This design was run with modified .lib files in place of the original ASAP7 PDK's. Gate delays, capacitances and power were changed (see the excerpt below), so these are not the results of the original ASAP7. The PDK's .lef, .gds and wire RC files are unchanged.

==> config.mk <==
export PLATFORM = asap7
export DESIGN_NAME = rb_writeback_regfile
export DESIGN_NICKNAME = d
export VERILOG_FILES = /design/src/rtl/rb_writeback_regfile.sv
export SDC_FILE = /design/constraint.sdc
export NUM_CORES = 2
export LEC_CHECK = 0
export ABC_CLOCK_PERIOD_IN_PS = 750
export BUFFER_PORTS_ARGS = -buffer_cell BUFx2_ASAP7_75t_R
export CORE_MARGIN = 2.5
export CORE_UTILIZATION = 40
export CORNER = TC
export DETAILED_ROUTE_END_ITERATION = 7
export PLACE_DENSITY_LB_ADDON = 0.08
export SYNTH_ARGS = -nofsm -noshare
export SYNTH_HDL_FRONTEND = slang
export SYNTH_SLANG_ARGS = --single-unit
export TC_NLDM_LIB_FILES = /design/modified/asap7sc7p5t_AO_RVT_TT_nldm_211120.lib /design/modified/asap7sc7p5t_INVBUF_RVT_TT_nldm_220122.lib /design/modified/asap7sc7p5t_OA_RVT_TT_nldm_211120.lib /design/modified/asap7sc7p5t_SIMPLE_RVT_TT_nldm_211120.lib /design/modified/asap7sc7p5t_SEQ_RVT_TT_nldm_220123.lib
==> constraint.sdc <==
# times in ps, capacitances in fF
create_clock -name clk -period 750 [get_ports clk]
set_input_delay 150 -clock clk [delete_from_list [all_inputs] [get_ports clk]]
set_output_delay 150 -clock clk [all_outputs]
set_load 3 [all_outputs]
==> src/rtl/rb_writeback_regfile.sv <==
// rb_writeback_regfile: writeback stage of the 5-stage core.
//
// It selects the writeback value from the M->RB pipeline register outputs.
// It commits that value into the integer register file, x0..x(NREG-1).
// It serves the two decode read ports.
// It keeps the retired-instruction counter.
//
// Optional feature macro: RB_BYPASS_EN
//   defined   : write-through read. A committing write to rsN_raddr is seen by decode
//               in the same cycle.
//   undefined : reads return array contents only. The hazard unit stalls on RB->ID RAW.
module rb_writeback_regfile #(
    parameter int XLEN  = 32,
    parameter int NREG  = 32,
    parameter int CNT_W = 64,
    localparam int AW   = $clog2(NREG)
) (
    input  logic             clk,
    input  logic             rst,
    input  logic             rb_valid,
    input  logic [1:0]       PMAItoReg_RB,
    input  logic             rd_wen_RB,
    input  logic [XLEN-1:0]  imm_RB,
    input  logic [XLEN-1:0]  mem_rdata_RB,
    input  logic [XLEN-1:0]  alu_result_RB,
    input  logic [XLEN-1:0]  PC_RB,
    input  logic [AW-1:0]    rd_waddr_RB,
    input  logic [AW-1:0]    rs1_raddr,
    input  logic [AW-1:0]    rs2_raddr,
    output logic [XLEN-1:0]  rs1_rdata,
    output logic [XLEN-1:0]  rs2_rdata,
    output logic [XLEN-1:0]  wb_data,
    output logic             wb_commit,
    output logic [CNT_W-1:0] retire_cnt
);

    localparam logic [1:0] SEL_ALU = 2'b00;
    localparam logic [1:0] SEL_MEM = 2'b01;
    localparam logic [1:0] SEL_IMM = 2'b10;

    logic [XLEN-1:0]  regs_q [NREG];
    logic [XLEN-1:0]  regs_d [NREG];
    logic [CNT_W-1:0] retire_cnt_q;
    logic [CNT_W-1:0] retire_cnt_d;

    // Writeback value select. PC+4 wraps modulo 2^XLEN.
    always_comb begin
        unique case (PMAItoReg_RB)
            SEL_ALU: wb_data = alu_result_RB;
            SEL_MEM: wb_data = mem_rdata_RB;
            SEL_IMM: wb_data = imm_RB;
            default: wb_data = PC_RB + XLEN'(4);
        endcase
    end

    // A write commits only for a real instruction targeting a nonzero rd outside reset.
    always_comb begin
        wb_commit = rb_valid & rd_wen_RB & (rd_waddr_RB != '0) & ~rst;
    end

    // Next-state of the register array and the retire counter.
    always_comb begin
        regs_d = regs_q;
        if (wb_commit) begin
            regs_d[rd_waddr_RB] = wb_data;
        end
        regs_d[0] = '0;

        retire_cnt_d = retire_cnt_q;
        if (rb_valid) begin
            retire_cnt_d = retire_cnt_q + CNT_W'(1);
        end
    end

    // State registers. Reset wins over a same-cycle write or retire.
    always_ff @(posedge clk) begin
        if (rst) begin
            regs_q       <= '{default: '0};
            retire_cnt_q <= '0;
        end else begin
            regs_q       <= regs_d;
            retire_cnt_q <= retire_cnt_d;
        end
    end

    // Decode read ports. Address 0 always reads zero.
    // The bypass path never fires for rd=0, because wb_commit already excludes rd=0.
    always_comb begin
        rs1_rdata = (rs1_raddr == '0) ? '0 : regs_q[rs1_raddr];
        rs2_rdata = (rs2_raddr == '0) ? '0 : regs_q[rs2_raddr];
`ifdef RB_BYPASS_EN
        if (wb_commit && (rs1_raddr == rd_waddr_RB)) begin
            rs1_rdata = wb_data;
        end
        if (wb_commit && (rs2_raddr == rd_waddr_RB)) begin
            rs2_rdata = wb_data;
        end
`else
`endif
    end

    assign retire_cnt = retire_cnt_q;

endmodule
==> asap7_excerpts/config.mk <==
# From asap7/config.mk (excerpt)
# The design's config.mk overrides what is set with ?=.
export DONT_USE_CELLS          = *x1p*_ASAP7* *xp*_ASAP7*
export DONT_USE_CELLS          += SDF* ICG*
export IO_PLACER_H             ?= M4
export IO_PLACER_V             ?= M5
export PLACE_DENSITY ?= 0.60
export MIN_ROUTING_LAYER       ?= M2
export MIN_CLK_ROUTING_LAYER   ?= M4
export MAX_ROUTING_LAYER       ?= M7
==> asap7_excerpts/tech.lef <==
# From asap7/lef/asap7_tech_1x_201209.lef (excerpt)
LAYER M1
  TYPE ROUTING ;
  DIRECTION VERTICAL ;
  PITCH 0.036 ;
  WIDTH 0.018 ;
END M1
LAYER M2
  TYPE ROUTING ;
  DIRECTION HORIZONTAL ;
  WIDTH 0.018 ;
  PITCH 0.045 0.036 ;
END M2
LAYER M3
  TYPE ROUTING ;
  DIRECTION VERTICAL ;
  PITCH 0.036 ;
  WIDTH 0.018 ;
END M3
LAYER M4
  TYPE ROUTING ;
  DIRECTION HORIZONTAL ;
  PITCH 0.048 ;
  WIDTH 0.024 ;
END M4
LAYER M5
  TYPE ROUTING ;
  DIRECTION VERTICAL ;
  PITCH 0.048 ;
  WIDTH 0.024 ;
END M5
LAYER M6
  TYPE ROUTING ;
  DIRECTION HORIZONTAL ;
  PITCH 0.064 ;
  WIDTH 0.032 ;
END M6
LAYER M7
  TYPE ROUTING ;
  DIRECTION VERTICAL ;
  PITCH 0.064 ;
  WIDTH 0.032 ;
  TYPE ROUTING ;
  DIRECTION VERTICAL ;
END M7
# From asap7/lef/asap7sc7p5t_28_R_1x_220121a.lef (excerpt)
SITE asap7sc7p5t
  CLASS CORE ;
  SIZE 0.054 BY 0.270 ;
END asap7sc7p5t
==> asap7_excerpts/setRC.tcl <==
# From asap7/setRC.tcl (excerpt)
# Resistance in kohm and capacitance in fF, per um of wire. Final timing uses extracted values instead.
set_layer_rc -layer M2 -resistance 4.62311E-02 -capacitance 1.84542E-01
set_layer_rc -layer M3 -resistance 3.63251E-02 -capacitance 1.53955E-01
set_layer_rc -layer M4 -resistance 2.03083E-02 -capacitance 1.89434E-01
set_layer_rc -layer M5 -resistance 1.93005E-02 -capacitance 1.71593E-01
set_layer_rc -layer M6 -resistance 1.18619E-02 -capacitance 1.76146E-01
set_layer_rc -layer M7 -resistance 1.25311E-02 -capacitance 1.47030E-01
set_wire_rc -signal -resistance 3.23151E-02 -capacitance 1.73323E-01
set_wire_rc -clock -resistance 5.13971E-02 -capacitance 1.44549E-01
==> asap7_excerpts/modified/cells.lib <==
/* modified .lib: these are not the original PDK's values */
/* An excerpt, not the whole library; the values are the modified ones that the flow read. Cells:
   for some kinds of gate, the type with the most instances after synthesis. Some cells of the worst
   setup path after layout are included. Some of that path's arcs have their delay table, with only
   the index points near the path's slews and loads. Where several tables fit an arc's edges, the
   slowest sets its delay; tables that set no delay on this path are left out. The other tables are
   samples, cut to their first index points. Units and nominal conditions, the same in each file,
   are given once. Other cells, attributes and tables are omitted. */
/* /design/modified/asap7sc7p5t_AO_RVT_TT_nldm_211120.lib (modified) */
library (asap7sc7p5t_AO_RVT_TT_nldm_211120) {
  delay_model : table_lookup;
  capacitive_load_unit (1,ff);
  leakage_power_unit : "1pW";
  time_unit : "1ps";
  voltage_unit : "1V";
  input_threshold_pct_fall : 50;
  input_threshold_pct_rise : 50;
  nom_voltage : 0.7;
  output_threshold_pct_fall : 50;
  output_threshold_pct_rise : 50;
  slew_lower_threshold_pct_fall : 10;
  slew_lower_threshold_pct_rise : 10;
  slew_upper_threshold_pct_fall : 90;
  slew_upper_threshold_pct_rise : 90;
  lu_table_template (delay_template_7x7_x1) {
    variable_1 : input_net_transition;
    variable_2 : total_output_net_capacitance;
  }
  power_lut_template (power_template_7x7_x1) {
    variable_1 : input_transition_time;
    variable_2 : total_output_net_capacitance;
  }
  cell (AO21x1_ASAP7_75t_R) {
    area : 0.08748;
    leakage_power () {
      value : 133.466;
    }
    pin (Y) {
      direction : output;
      function : "(A1 * A2) + (B)";
      timing () {
        related_pin : "B";
        timing_sense : positive_unate;
        timing_type : combinational;
        when : "(!A1 * A2)";
        cell_fall (delay_template_7x7_x1) {
          index_1 ("10, 20");
          index_2 ("1.44, 2.88, 5.76");
          values ( \
            "29.8808, 36.1443, 47.6608", \
            "32.9018, 39.1758, 50.7008" \
          );
        }
      }
      internal_power () {
        related_pin : "B";
        when : "(!A1 * !A2)";
        rise_power (power_template_7x7_x1) {
          index_1 ("5, 10");
          index_2 ("0.72, 1.44");
          values ( \
            "0.0990506, 0.103023", \
            "0.0949738, 0.0987223" \
          );
        }
      }
    }
    pin (A1) {
      direction : input;
      capacitance : 0.756194;
      rise_capacitance : 0.756194;
      fall_capacitance : 0.744571;
    }
    pin (A2) {
      direction : input;
      capacitance : 0.775227;
      rise_capacitance : 0.775227;
      fall_capacitance : 0.77467;
    }
    pin (B) {
      direction : input;
      capacitance : 0.776202;
      rise_capacitance : 0.767734;
      fall_capacitance : 0.776202;
    }
  }
}
/* /design/modified/asap7sc7p5t_INVBUF_RVT_TT_nldm_220122.lib (modified) */
library (asap7sc7p5t_INVBUF_RVT_TT_nldm_211120) {
  lu_table_template (delay_template_7x7_x1) {
    variable_1 : input_net_transition;
    variable_2 : total_output_net_capacitance;
  }
  cell (BUFx2_ASAP7_75t_R) {
    area : 0.0729;
    leakage_power () {
      value : 182.811;
    }
    pin (Y) {
      direction : output;
      function : "A";
    }
    pin (A) {
      direction : input;
      capacitance : 0.641135;
      rise_capacitance : 0.641135;
      fall_capacitance : 0.641076;
    }
  }
  cell (BUFx8_ASAP7_75t_R) {
    area : 0.17496;
    pin (Y) {
      direction : output;
      function : "A";
      timing () {
        related_pin : "A";
        timing_sense : positive_unate;
        timing_type : combinational;
        cell_rise (delay_template_7x7_x1) {
          index_1 ("5, 10");
          index_2 ("11.52, 23.04, 46.08");
          values ( \
            "21.5255, 26.8698, 36.7277", \
            "22.8818, 28.2351, 38.082" \
          );
        }
      }
    }
    pin (A) {
      direction : input;
      capacitance : 1.02245;
      rise_capacitance : 1.02245;
      fall_capacitance : 1.02117;
    }
  }
  cell (INVx1_ASAP7_75t_R) {
    area : 0.04374;
    leakage_power () {
      value : 49.1124;
    }
    pin (Y) {
      direction : output;
      function : "!A";
    }
    pin (A) {
      direction : input;
      capacitance : 0.595131;
      rise_capacitance : 0.595131;
      fall_capacitance : 0.594861;
    }
  }
  cell (INVx8_ASAP7_75t_R) {
    area : 0.1458;
    pin (Y) {
      direction : output;
      function : "!A";
      timing () {
        related_pin : "A";
        timing_sense : negative_unate;
        timing_type : combinational;
        cell_fall (delay_template_7x7_x1) {
          index_1 ("40, 80, 160");
          index_2 ("5.76, 11.52");
          values ( \
            "17.5173, 23.8496", \
            "22.7409, 31.5812", \
            "29.3424, 41.2301" \
          );
        }
      }
    }
    pin (A) {
      direction : input;
      capacitance : 4.42615;
      rise_capacitance : 4.42615;
      fall_capacitance : 4.42356;
    }
  }
}
/* /design/modified/asap7sc7p5t_OA_RVT_TT_nldm_211120.lib (modified) */
library (asap7sc7p5t_OA_RVT_TT_nldm_211120) {
  lu_table_template (delay_template_7x7_x1) {
    variable_1 : input_net_transition;
    variable_2 : total_output_net_capacitance;
  }
  power_lut_template (power_template_7x7_x1) {
    variable_1 : input_transition_time;
    variable_2 : total_output_net_capacitance;
  }
  cell (OA211x2_ASAP7_75t_R) {
    area : 0.11664;
    leakage_power () {
      value : 156.862;
    }
    pin (Y) {
      direction : output;
      function : "(A1 * B * C) + (A2 * B * C)";
      timing () {
        related_pin : "C";
        timing_sense : positive_unate;
        timing_type : combinational;
        when : "(A1 * A2 * B)";
        cell_fall (delay_template_7x7_x1) {
          index_1 ("20, 40, 80, 160");
          index_2 ("1.44, 2.88, 5.76");
          values ( \
            "61.4718, 67.42, 76.7789", \
            "72.67, 78.6095, 88.0257", \
            "93.5733, 99.6094, 109.042", \
            "126.289, 132.999, 143.365" \
          );
        }
      }
      internal_power () {
        related_pin : "C";
        when : "(!A1 * A2 * B)";
        rise_power (power_template_7x7_x1) {
          index_1 ("5, 10, 20");
          index_2 ("1.44, 2.88, 5.76");
          values ( \
            "0.182451, 0.188444, 0.196101", \
            "0.18054, 0.186668, 0.194851", \
            "0.179179, 0.184837, 0.192528" \
          );
        }
      }
    }
    pin (A1) {
      direction : input;
      capacitance : 0.468568;
      rise_capacitance : 0.463798;
      fall_capacitance : 0.468568;
    }
    pin (A2) {
      direction : input;
      capacitance : 0.496232;
      rise_capacitance : 0.495985;
      fall_capacitance : 0.496232;
    }
    pin (B) {
      direction : input;
      capacitance : 0.37806;
      rise_capacitance : 0.37806;
      fall_capacitance : 0.372047;
    }
    pin (C) {
      direction : input;
      capacitance : 0.388276;
      rise_capacitance : 0.388276;
      fall_capacitance : 0.380022;
    }
  }
  cell (OA21x2_ASAP7_75t_R) {
    area : 0.10206;
    pin (Y) {
      direction : output;
      function : "(A1 * B) + (A2 * B)";
      timing () {
        related_pin : "A1";
        timing_sense : positive_unate;
        timing_type : combinational;
        cell_fall (delay_template_7x7_x1) {
          index_1 ("5, 10, 20, 40");
          index_2 ("1.44, 2.88");
          values ( \
            "34.8343, 39.9246", \
            "36.6705, 41.7467", \
            "40.355, 45.4251", \
            "47.0686, 52.174" \
          );
        }
      }
    }
    pin (A1) {
      direction : input;
      capacitance : 0.532497;
      rise_capacitance : 0.525259;
      fall_capacitance : 0.532497;
    }
    pin (A2) {
      direction : input;
      capacitance : 0.561495;
      rise_capacitance : 0.560567;
      fall_capacitance : 0.561495;
    }
    pin (B) {
      direction : input;
      capacitance : 0.549748;
      rise_capacitance : 0.549748;
      fall_capacitance : 0.542507;
    }
  }
}
/* /design/modified/asap7sc7p5t_SIMPLE_RVT_TT_nldm_211120.lib (modified) */
library (asap7sc7p5t_SIMPLE_RVT_TT_nldm_211120) {
  lu_table_template (delay_template_7x7_x1) {
    variable_1 : input_net_transition;
    variable_2 : total_output_net_capacitance;
  }
  cell (AND2x2_ASAP7_75t_R) {
    area : 0.08748;
    leakage_power () {
      value : 203.709;
    }
    pin (Y) {
      direction : output;
      function : "(A * B)";
      timing () {
        related_pin : "A";
        timing_sense : positive_unate;
        timing_type : combinational;
        cell_rise (delay_template_7x7_x1) {
          index_1 ("5, 10");
          index_2 ("1.44, 2.88, 5.76");
          values ( \
            "29.6286, 35.0921, 44.5844", \
            "31.4755, 36.9225, 46.4514" \
          );
        }
      }
    }
    pin (A) {
      direction : input;
      capacitance : 0.623491;
      rise_capacitance : 0.623491;
      fall_capacitance : 0.606433;
    }
    pin (B) {
      direction : input;
      capacitance : 0.678955;
      rise_capacitance : 0.678572;
      fall_capacitance : 0.678955;
    }
  }
  cell (NAND2x1_ASAP7_75t_R) {
    area : 0.08748;
    leakage_power () {
      value : 141.415;
    }
    pin (Y) {
      direction : output;
      function : "(!A) + (!B)";
      timing () {
        related_pin : "A";
        timing_sense : negative_unate;
        timing_type : combinational;
        cell_rise (delay_template_7x7_x1) {
          index_1 ("5, 10, 20");
          index_2 ("0.72, 1.44");
          values ( \
            "8.71676, 11.2067", \
            "10.1577, 12.7294", \
            "13.2306, 15.7538" \
          );
        }
      }
    }
    pin (A) {
      direction : input;
      capacitance : 1.32685;
      rise_capacitance : 1.32685;
      fall_capacitance : 1.27832;
    }
    pin (B) {
      direction : input;
      capacitance : 1.32704;
      rise_capacitance : 1.32505;
      fall_capacitance : 1.32704;
    }
  }
  cell (NOR2x1_ASAP7_75t_R) {
    area : 0.08748;
    leakage_power () {
      value : 63.1884;
    }
    pin (Y) {
      direction : output;
      function : "(!A * !B)";
      timing () {
        related_pin : "A";
        timing_sense : negative_unate;
        timing_type : combinational;
        cell_rise (delay_template_7x7_x1) {
          index_1 ("5, 10");
          index_2 ("0.72, 1.44, 2.88");
          values ( \
            "7.97669, 10.388, 15.1384", \
            "9.26898, 11.6994, 16.4744" \
          );
        }
      }
    }
    pin (A) {
      direction : input;
      capacitance : 0.931265;
      rise_capacitance : 0.896281;
      fall_capacitance : 0.931265;
    }
    pin (B) {
      direction : input;
      capacitance : 0.945977;
      rise_capacitance : 0.945977;
      fall_capacitance : 0.94368;
    }
  }
  cell (OR3x1_ASAP7_75t_R) {
    area : 0.08748;
    leakage_power () {
      value : 93.8472;
    }
    pin (Y) {
      direction : output;
      function : "(A) + (B) + (C)";
      timing () {
        related_pin : "A";
        timing_sense : positive_unate;
        timing_type : combinational;
        cell_rise (delay_template_7x7_x1) {
          index_1 ("5, 10");
          index_2 ("0.72, 1.44, 2.88");
          values ( \
            "12.1073, 14.8921, 20.1844", \
            "13.6322, 16.4118, 21.7124" \
          );
        }
      }
    }
    pin (A) {
      direction : input;
      capacitance : 0.615169;
      rise_capacitance : 0.615169;
      fall_capacitance : 0.612988;
    }
    pin (B) {
      direction : input;
      capacitance : 0.575184;
      rise_capacitance : 0.563413;
      fall_capacitance : 0.575184;
    }
    pin (C) {
      direction : input;
      capacitance : 0.575482;
      rise_capacitance : 0.562612;
      fall_capacitance : 0.575482;
    }
  }
  cell (XNOR2x2_ASAP7_75t_R) {
    area : 0.16038;
    leakage_power () {
      value : 326.421;
    }
    pin (Y) {
      direction : output;
      function : "(A * B) + (!A * !B)";
      timing () {
        related_pin : "A";
        timing_sense : positive_unate;
        timing_type : combinational;
        when : "B";
        cell_rise (delay_template_7x7_x1) {
          index_1 ("5, 10, 20");
          index_2 ("1.44, 2.88");
          values ( \
            "30.388, 35.5164", \
            "31.9902, 37.1179", \
            "35.1099, 40.2206" \
          );
        }
      }
    }
    pin (A) {
      direction : input;
      capacitance : 1.07965;
      rise_capacitance : 1.07492;
      fall_capacitance : 1.07965;
    }
    pin (B) {
      direction : input;
      capacitance : 1.04379;
      rise_capacitance : 1.04379;
      fall_capacitance : 0.927705;
    }
  }
}
/* /design/modified/asap7sc7p5t_SEQ_RVT_TT_nldm_220123.lib (modified) */
library (asap7sc7p5t_SEQ_RVT_TT_nldm_220123) {
  lu_table_template (delay_template_7x7) {
    variable_1 : input_net_transition;
    variable_2 : total_output_net_capacitance;
  }
  power_lut_template (passive_power_template_7x1) {
    variable_1 : input_transition_time;
  }
  cell (DFFHQNx1_ASAP7_75t_R) {
    area : 0.2916;
    leakage_power () {
      value : 238.926;
    }
    pin (QN) {
      direction : output;
      function : "IQN";
      timing () {
        related_pin : "CLK";
        timing_sense : non_unate;
        timing_type : rising_edge;
        cell_rise (delay_template_7x7) {
          index_1 ("5, 10, 20");
          index_2 ("0.72, 1.44");
          values ( \
            "42.6659, 47.1002", \
            "44.2363, 48.6756", \
            "47.2013, 51.642" \
          );
        }
      }
    }
    pin (CLK) {
      direction : input;
      capacitance : 0.474736;
      rise_capacitance : 0.474467;
      fall_capacitance : 0.474736;
      internal_power () {
        when : "(!D * !QN)";
        fall_power (passive_power_template_7x1) {
          index_1 ("5, 10");
          values ( \
            "0.487761, 0.484844" \
          );
        }
      }
    }
    pin (D) {
      direction : input;
      capacitance : 0.558822;
      rise_capacitance : 0.558822;
      fall_capacitance : 0.555706;
    }
    ff (IQN,IQNN) {
      clocked_on : "CLK";
      next_state : "!D";
    }
  }
}
Results with the modified .lib:
# Use of the excerpt's cells after synthesis
[synth_cells_by_type]
columns = ["cell_type", "n", "total_area_um2"]
rows = [
  ["AO21x1", 1581, 138.306],
  ["BUFx2", 1220, 88.938],
  ["DFFHQNx1", 1056, 307.930],
  ["OA211x2", 845, 98.561],
  ["NAND2x1", 827, 72.346],
  ["AND2x2", 546, 47.764],
  ["INVx1", 469, 20.514],
  ["OA21x2", 331, 33.782],
  ["NOR2x1", 203, 17.758],
  ["OR3x1", 112, 9.798],
  ["XNOR2x2", 65, 10.425],
  ["other types (27)", 1158, 136.279],
  ["total", 8413, 982.400],
]

# Slew, load and delay along the final worst setup path
# Loads are pin plus wire capacitance. Wire resistance can move a delay away from a plain table lookup.
[layout_launch]
path_kind = "input -> output"
port_arrival_ps = 150.0
[layout_path_arcs]
columns = ["cell_type", "pins", "edges", "wire_delay_in_ps", "input_transition_ps", "fanout", "load_fF", "arc_delay_ps", "t_out_ps"]
rows = [
  ["BUFx8", "A->Y", "rise->rise", 0.1, 0.4, 28, 45.74, 22.3, 172.4],
  ["INVx8", "A->Y", "rise->fall", 43.4, 140.1, 4, 4.91, 26.0, 241.8],
  ["BUFx3", "A->Y", "fall->fall", 0.2, 34.4, 1, 1.07, 21.0, 263.0],
  ["BUFx3", "A->Y", "fall->fall", 0.1, 6.5, 6, 6.40, 18.6, 281.6],
  ["BUFx3", "A->Y", "fall->fall", 2.1, 17.7, 31, 20.67, 28.3, 312.0],
  ["OA211x2", "C->Y", "fall->fall", 11.1, 57.7, 1, 0.57, 78.3, 401.5],
  ["OA21x2", "A1->Y", "fall->fall", 0.0, 19.1, 1, 1.08, 38.7, 440.3],
  ["AO21x1", "B->Y", "fall->fall", 0.1, 17.8, 1, 4.45, 44.0, 484.4],
  ["AO21x1", "A2->Y", "fall->fall", 1.8, 44.2, 1, 3.79, 47.7, 534.0],
  ["AO21x1", "A2->Y", "fall->fall", 1.4, 39.0, 1, 1.92, 39.1, 574.5],
  ["BUFx2", "A->Y", "fall->fall", 0.5, 22.4, 1, 3.68, 23.2, 598.2],
]
[layout_path_end]
t_arrival_ps = 598.8
required_ps = 600.0
slack_ps = 1.2

Results with the modified .lib:
==> results by group <==
Status
  – Status: finished with violations
  – Failing checks: max-slew violations

Clock tree
  – Worst-path clk slew: approximately 15 ps
  – Root Driver: BUFx16f
  – Worst-skew pair later-pin latency: between 80 and 90 ps
  – Cts bufs inserted: 57
  – CTS tree: done
  – H-tree levels: 2
  – CTS Buffer Depth: 3
  – CTS sink cnt: between 1000 and 1500

Synthesis
  – Netlist cell types: 38
  – Syn nets: approximately 8600
  – Flops & latches, synth: about 1100
  – Synth warnings: 1
  – Cells after synthesis: 8413
  – Register area share after synthesis: about a third
  – Async SR Flop Fraction: 0%
  – Post-synth top flop: DFFHQNx1
  – Mapped Area: just under 1000 sq um
  – Mean Syn Cell Area: ~0.12 sq um

Route
  – Via count: 78500
  – DRC viols: 0
  – Drt first pass iters: 6
  – Drt total wl: 33800 microns
  – Routed Antenna Nets: 0
  – DR iter-0 viols: 1947
  – Via/cell ratio: 9.42
  – WL/cell: between 4 and 5 microns

Timing
  – Final setup violation count: 0
  – Tmin final: 749 ps
  – Final Skew: roughly 6.7 ps
  – Maximum clock frequency: approximately 1.3 GHz
  – Least-Margin Pin Slew: between 300 and 400 ps
  – RSZ-0062 raised after global routing: false
  – Slew HR: -4.67%
  – Max Transition Viols Final: 32
  – Final TNS setup: 0 ps
  – Final Hold Viols: 0
  – Fin crit share: between 90% and 100%

Floorplan
  – Die Footprint: ~3000 sq um
  – # IOs: 310
  – Row Count: 182
  – Initial Util: around 40%
  – Die height: 54.6 microns
  – Core box area: 2430 sq um
  – Die Wd: 54.6 microns

Worst setup path
  – Worst r2r src: retire_cnt[5]
  – Worst Path Required: 600 ps
  – CP Launch Type: input port
  – R2r setup slk: between 300 and 400 ps
  – Crit. End Element: primary output
  – CP cell instances: BUFx8 > INVx8 > BUFx3 > BUFx3 > BUFx3 > OA211x2 > OA21x2 > AO21x1 > AO21x1 > AO21x1 > BUFx2
  – Worst path arrival time: about 600 ps
  – Worst r2r dst: retire_cnt[57]
  – Reg2reg path depth: 6
  – Kind of critical path: input port to primary output
  – Largest fanout on the critical path: 31
  – CP delay by family, top: compound AO/OA/AOI/OAI gates
  – Slowest CP cell: OA211x2
  – Crit-path max cell delay: 78 ps
  – Bufs and invs on worst path: 6

GRT
  – Largest net degree at the start of global routing: ~160
  – Gr ovfl total: 0
  – Vias in the first global route: between 60000 and 70000
  – Total GRT Usage: around 13%
  – First-pass GRT wire length: between 40000 and 50000 microns

Flow run
  – Max cap viols: 0

Min path
  – Hold Path Sink: regs_q[943]
  – Hold Crit Class: flop to flop
  – Hold Path Stages: 2
  – Worst hold start: regs_q[943]

Layout
  – Post-layout util: 40.8%
  – ANT cells: 0
  – Final net count: 7978
  – Commonest cells after routing, fill and taps aside: AO21x1 (1573), DFFHQNx1 (1056), OA211x2 (845)
  – Share of cells above drive strength 1: ~34%
  – Area Overhead vs Synth: 1.07%
  – Most common library cell in the layout ignoring fill and taps: AO21x1

Placed design
  – Dpl hpwl: 22200 microns
  – RePlAce Congestion: around 0.6
  – I/O Buffers: about 300

Power
  – Maximum vdd ir drop: ~2.8 mV
  – Power Density: between 3000 and 4000 nW/um^2
  – Leakage: 1080 nW
logic make-up after synthesis:
logic type / Yosys count / synth area share, %
buffers and inverters: 1742 / 11.7
AO/OA/AOI/OAI: 3577 / 38.0
XOR/XNOR: 70 / 1.15
flip-flops: 1056 / 31.3
AND/OR/NAND/NOR: 1968 / 17.8
synthesized netlist by cell type, types with 29 or more instances:
library cell / instances / area (sq um)
OR3x1: 112 / 9.80
OR5x1: 29 / 3.38
XNOR2x2: 65 / 10.4
INVx1: 469 / 20.5
OA211x2: 845 / 98.6
AND2x2: 546 / 47.8
AND3x1: 45 / 3.94
DFFHQNx1: 1056 / 308
NAND2x1: 827 / 72.3
AO221x1: 129 / 18.8
AO21x1: 1581 / 138
OA21x2: 331 / 33.8
OR2x2: 111 / 9.71
OAI21x1: 71 / 8.28
OR4x1: 69 / 7.04
BUFx3: 29 / 2.54
OAI22x1: 66 / 9.62
NOR2x1: 203 / 17.8
AOI21x1: 524 / 61.1
BUFx2: 1220 / 88.9
worst register-to-register path, stage by stage (launching register included):
cell	delay (ps)
DFFHQNx1	68
OR4x1	55
OR5x1	76
OR5x1	66
OR4x1	43
XNOR2x2	41
AND2x2	30
final cells by class:
| class | count | area, sq um |
|---|---|---|
| Sequential cell | 1056 | 308 |
| Fill cell | 12100 | 1440 |
| Clock buffer | 83 | 29.6 |
| Tap cell | 456 | 13.3 |
| Multi-Input combinational cell | 5615 | 560 |
| Timing Repair Buffer | 628 | 58.6 |
| Clock inverter | 22 | 2.64 |
| Inverter | 471 | 21.2 |
routing by layer:
layer  vias to the layer above  global-route usage [%]  wire, microns
M7                           -                       0              0
M6                           0                       0              3
M5                           4                    1.60            616
M4                         399                    4.47           4020
M3                        5399                    25.6          15700
M2                       45100                    31.4          13500
M1                       27600                       -              -
power breakdown:
| group | internal [mW] | switching, mW | total [mW] |
|---|---|---|---|
| sequential | 1.43 | 0.00705 | 1.44 |
| combinational | 0.277 | 0.459 | 0.736 |
| clock | 0.997 | 0.672 | 1.67 |
| total | 2.71 | 1.14 | 3.85 |
what timing repair did:
action / CTS / global route
endpoints found under the setup margin: 0 / 14
hold endpoints to repair: 0 / 0
hold buffers: 0 / 0
setup buffers: 0 / 1
resized for setup: 0 / 12
worst max-delay path by stage:
stage,depth (start not counted),endpoint,start,slack (ps)
global route,11,rs1_rdata[9],rs1_raddr[0],0.05
floorplan,8,wb_data[19],PC_RB[6],79
finish,11,rs1_rdata[13],rs1_raddr[0],1
CTS,9,rs1_rdata[7],rs1_raddr[0],26
global placement,9,rs1_rdata[7],rs1_raddr[0],24
detailed placement,9,rs1_rdata[7],rs1_raddr[0],20
stage by stage:
step | total power, mW | instances | hold WS, ps | cell area [sq um] | worst slack, ps
2_1_floorplan | 2.06 | 8413 | 59.2 | 982 | 78.6
3_3_place_gp | 2.21 | 8223 | 60.6 | 960 | 24.3
3_5_place_dp | 2.21 | 8223 | 60.6 | 960 | 20.4
4_1_cts | 3.85 | 8328 | 61.2 | 992 | 26.2
5_1_grt | 3.92 | 8331 | 62.3 | 993 | 0.0476
6_report | 3.85 | 8331 | 61.4 | 993 | 1.17
sequential cells by signal, summed over array words and instances (netlist names):
signal      cells
regs_q        992
retire_cnt     64
(Power assumes the default switching activity.)
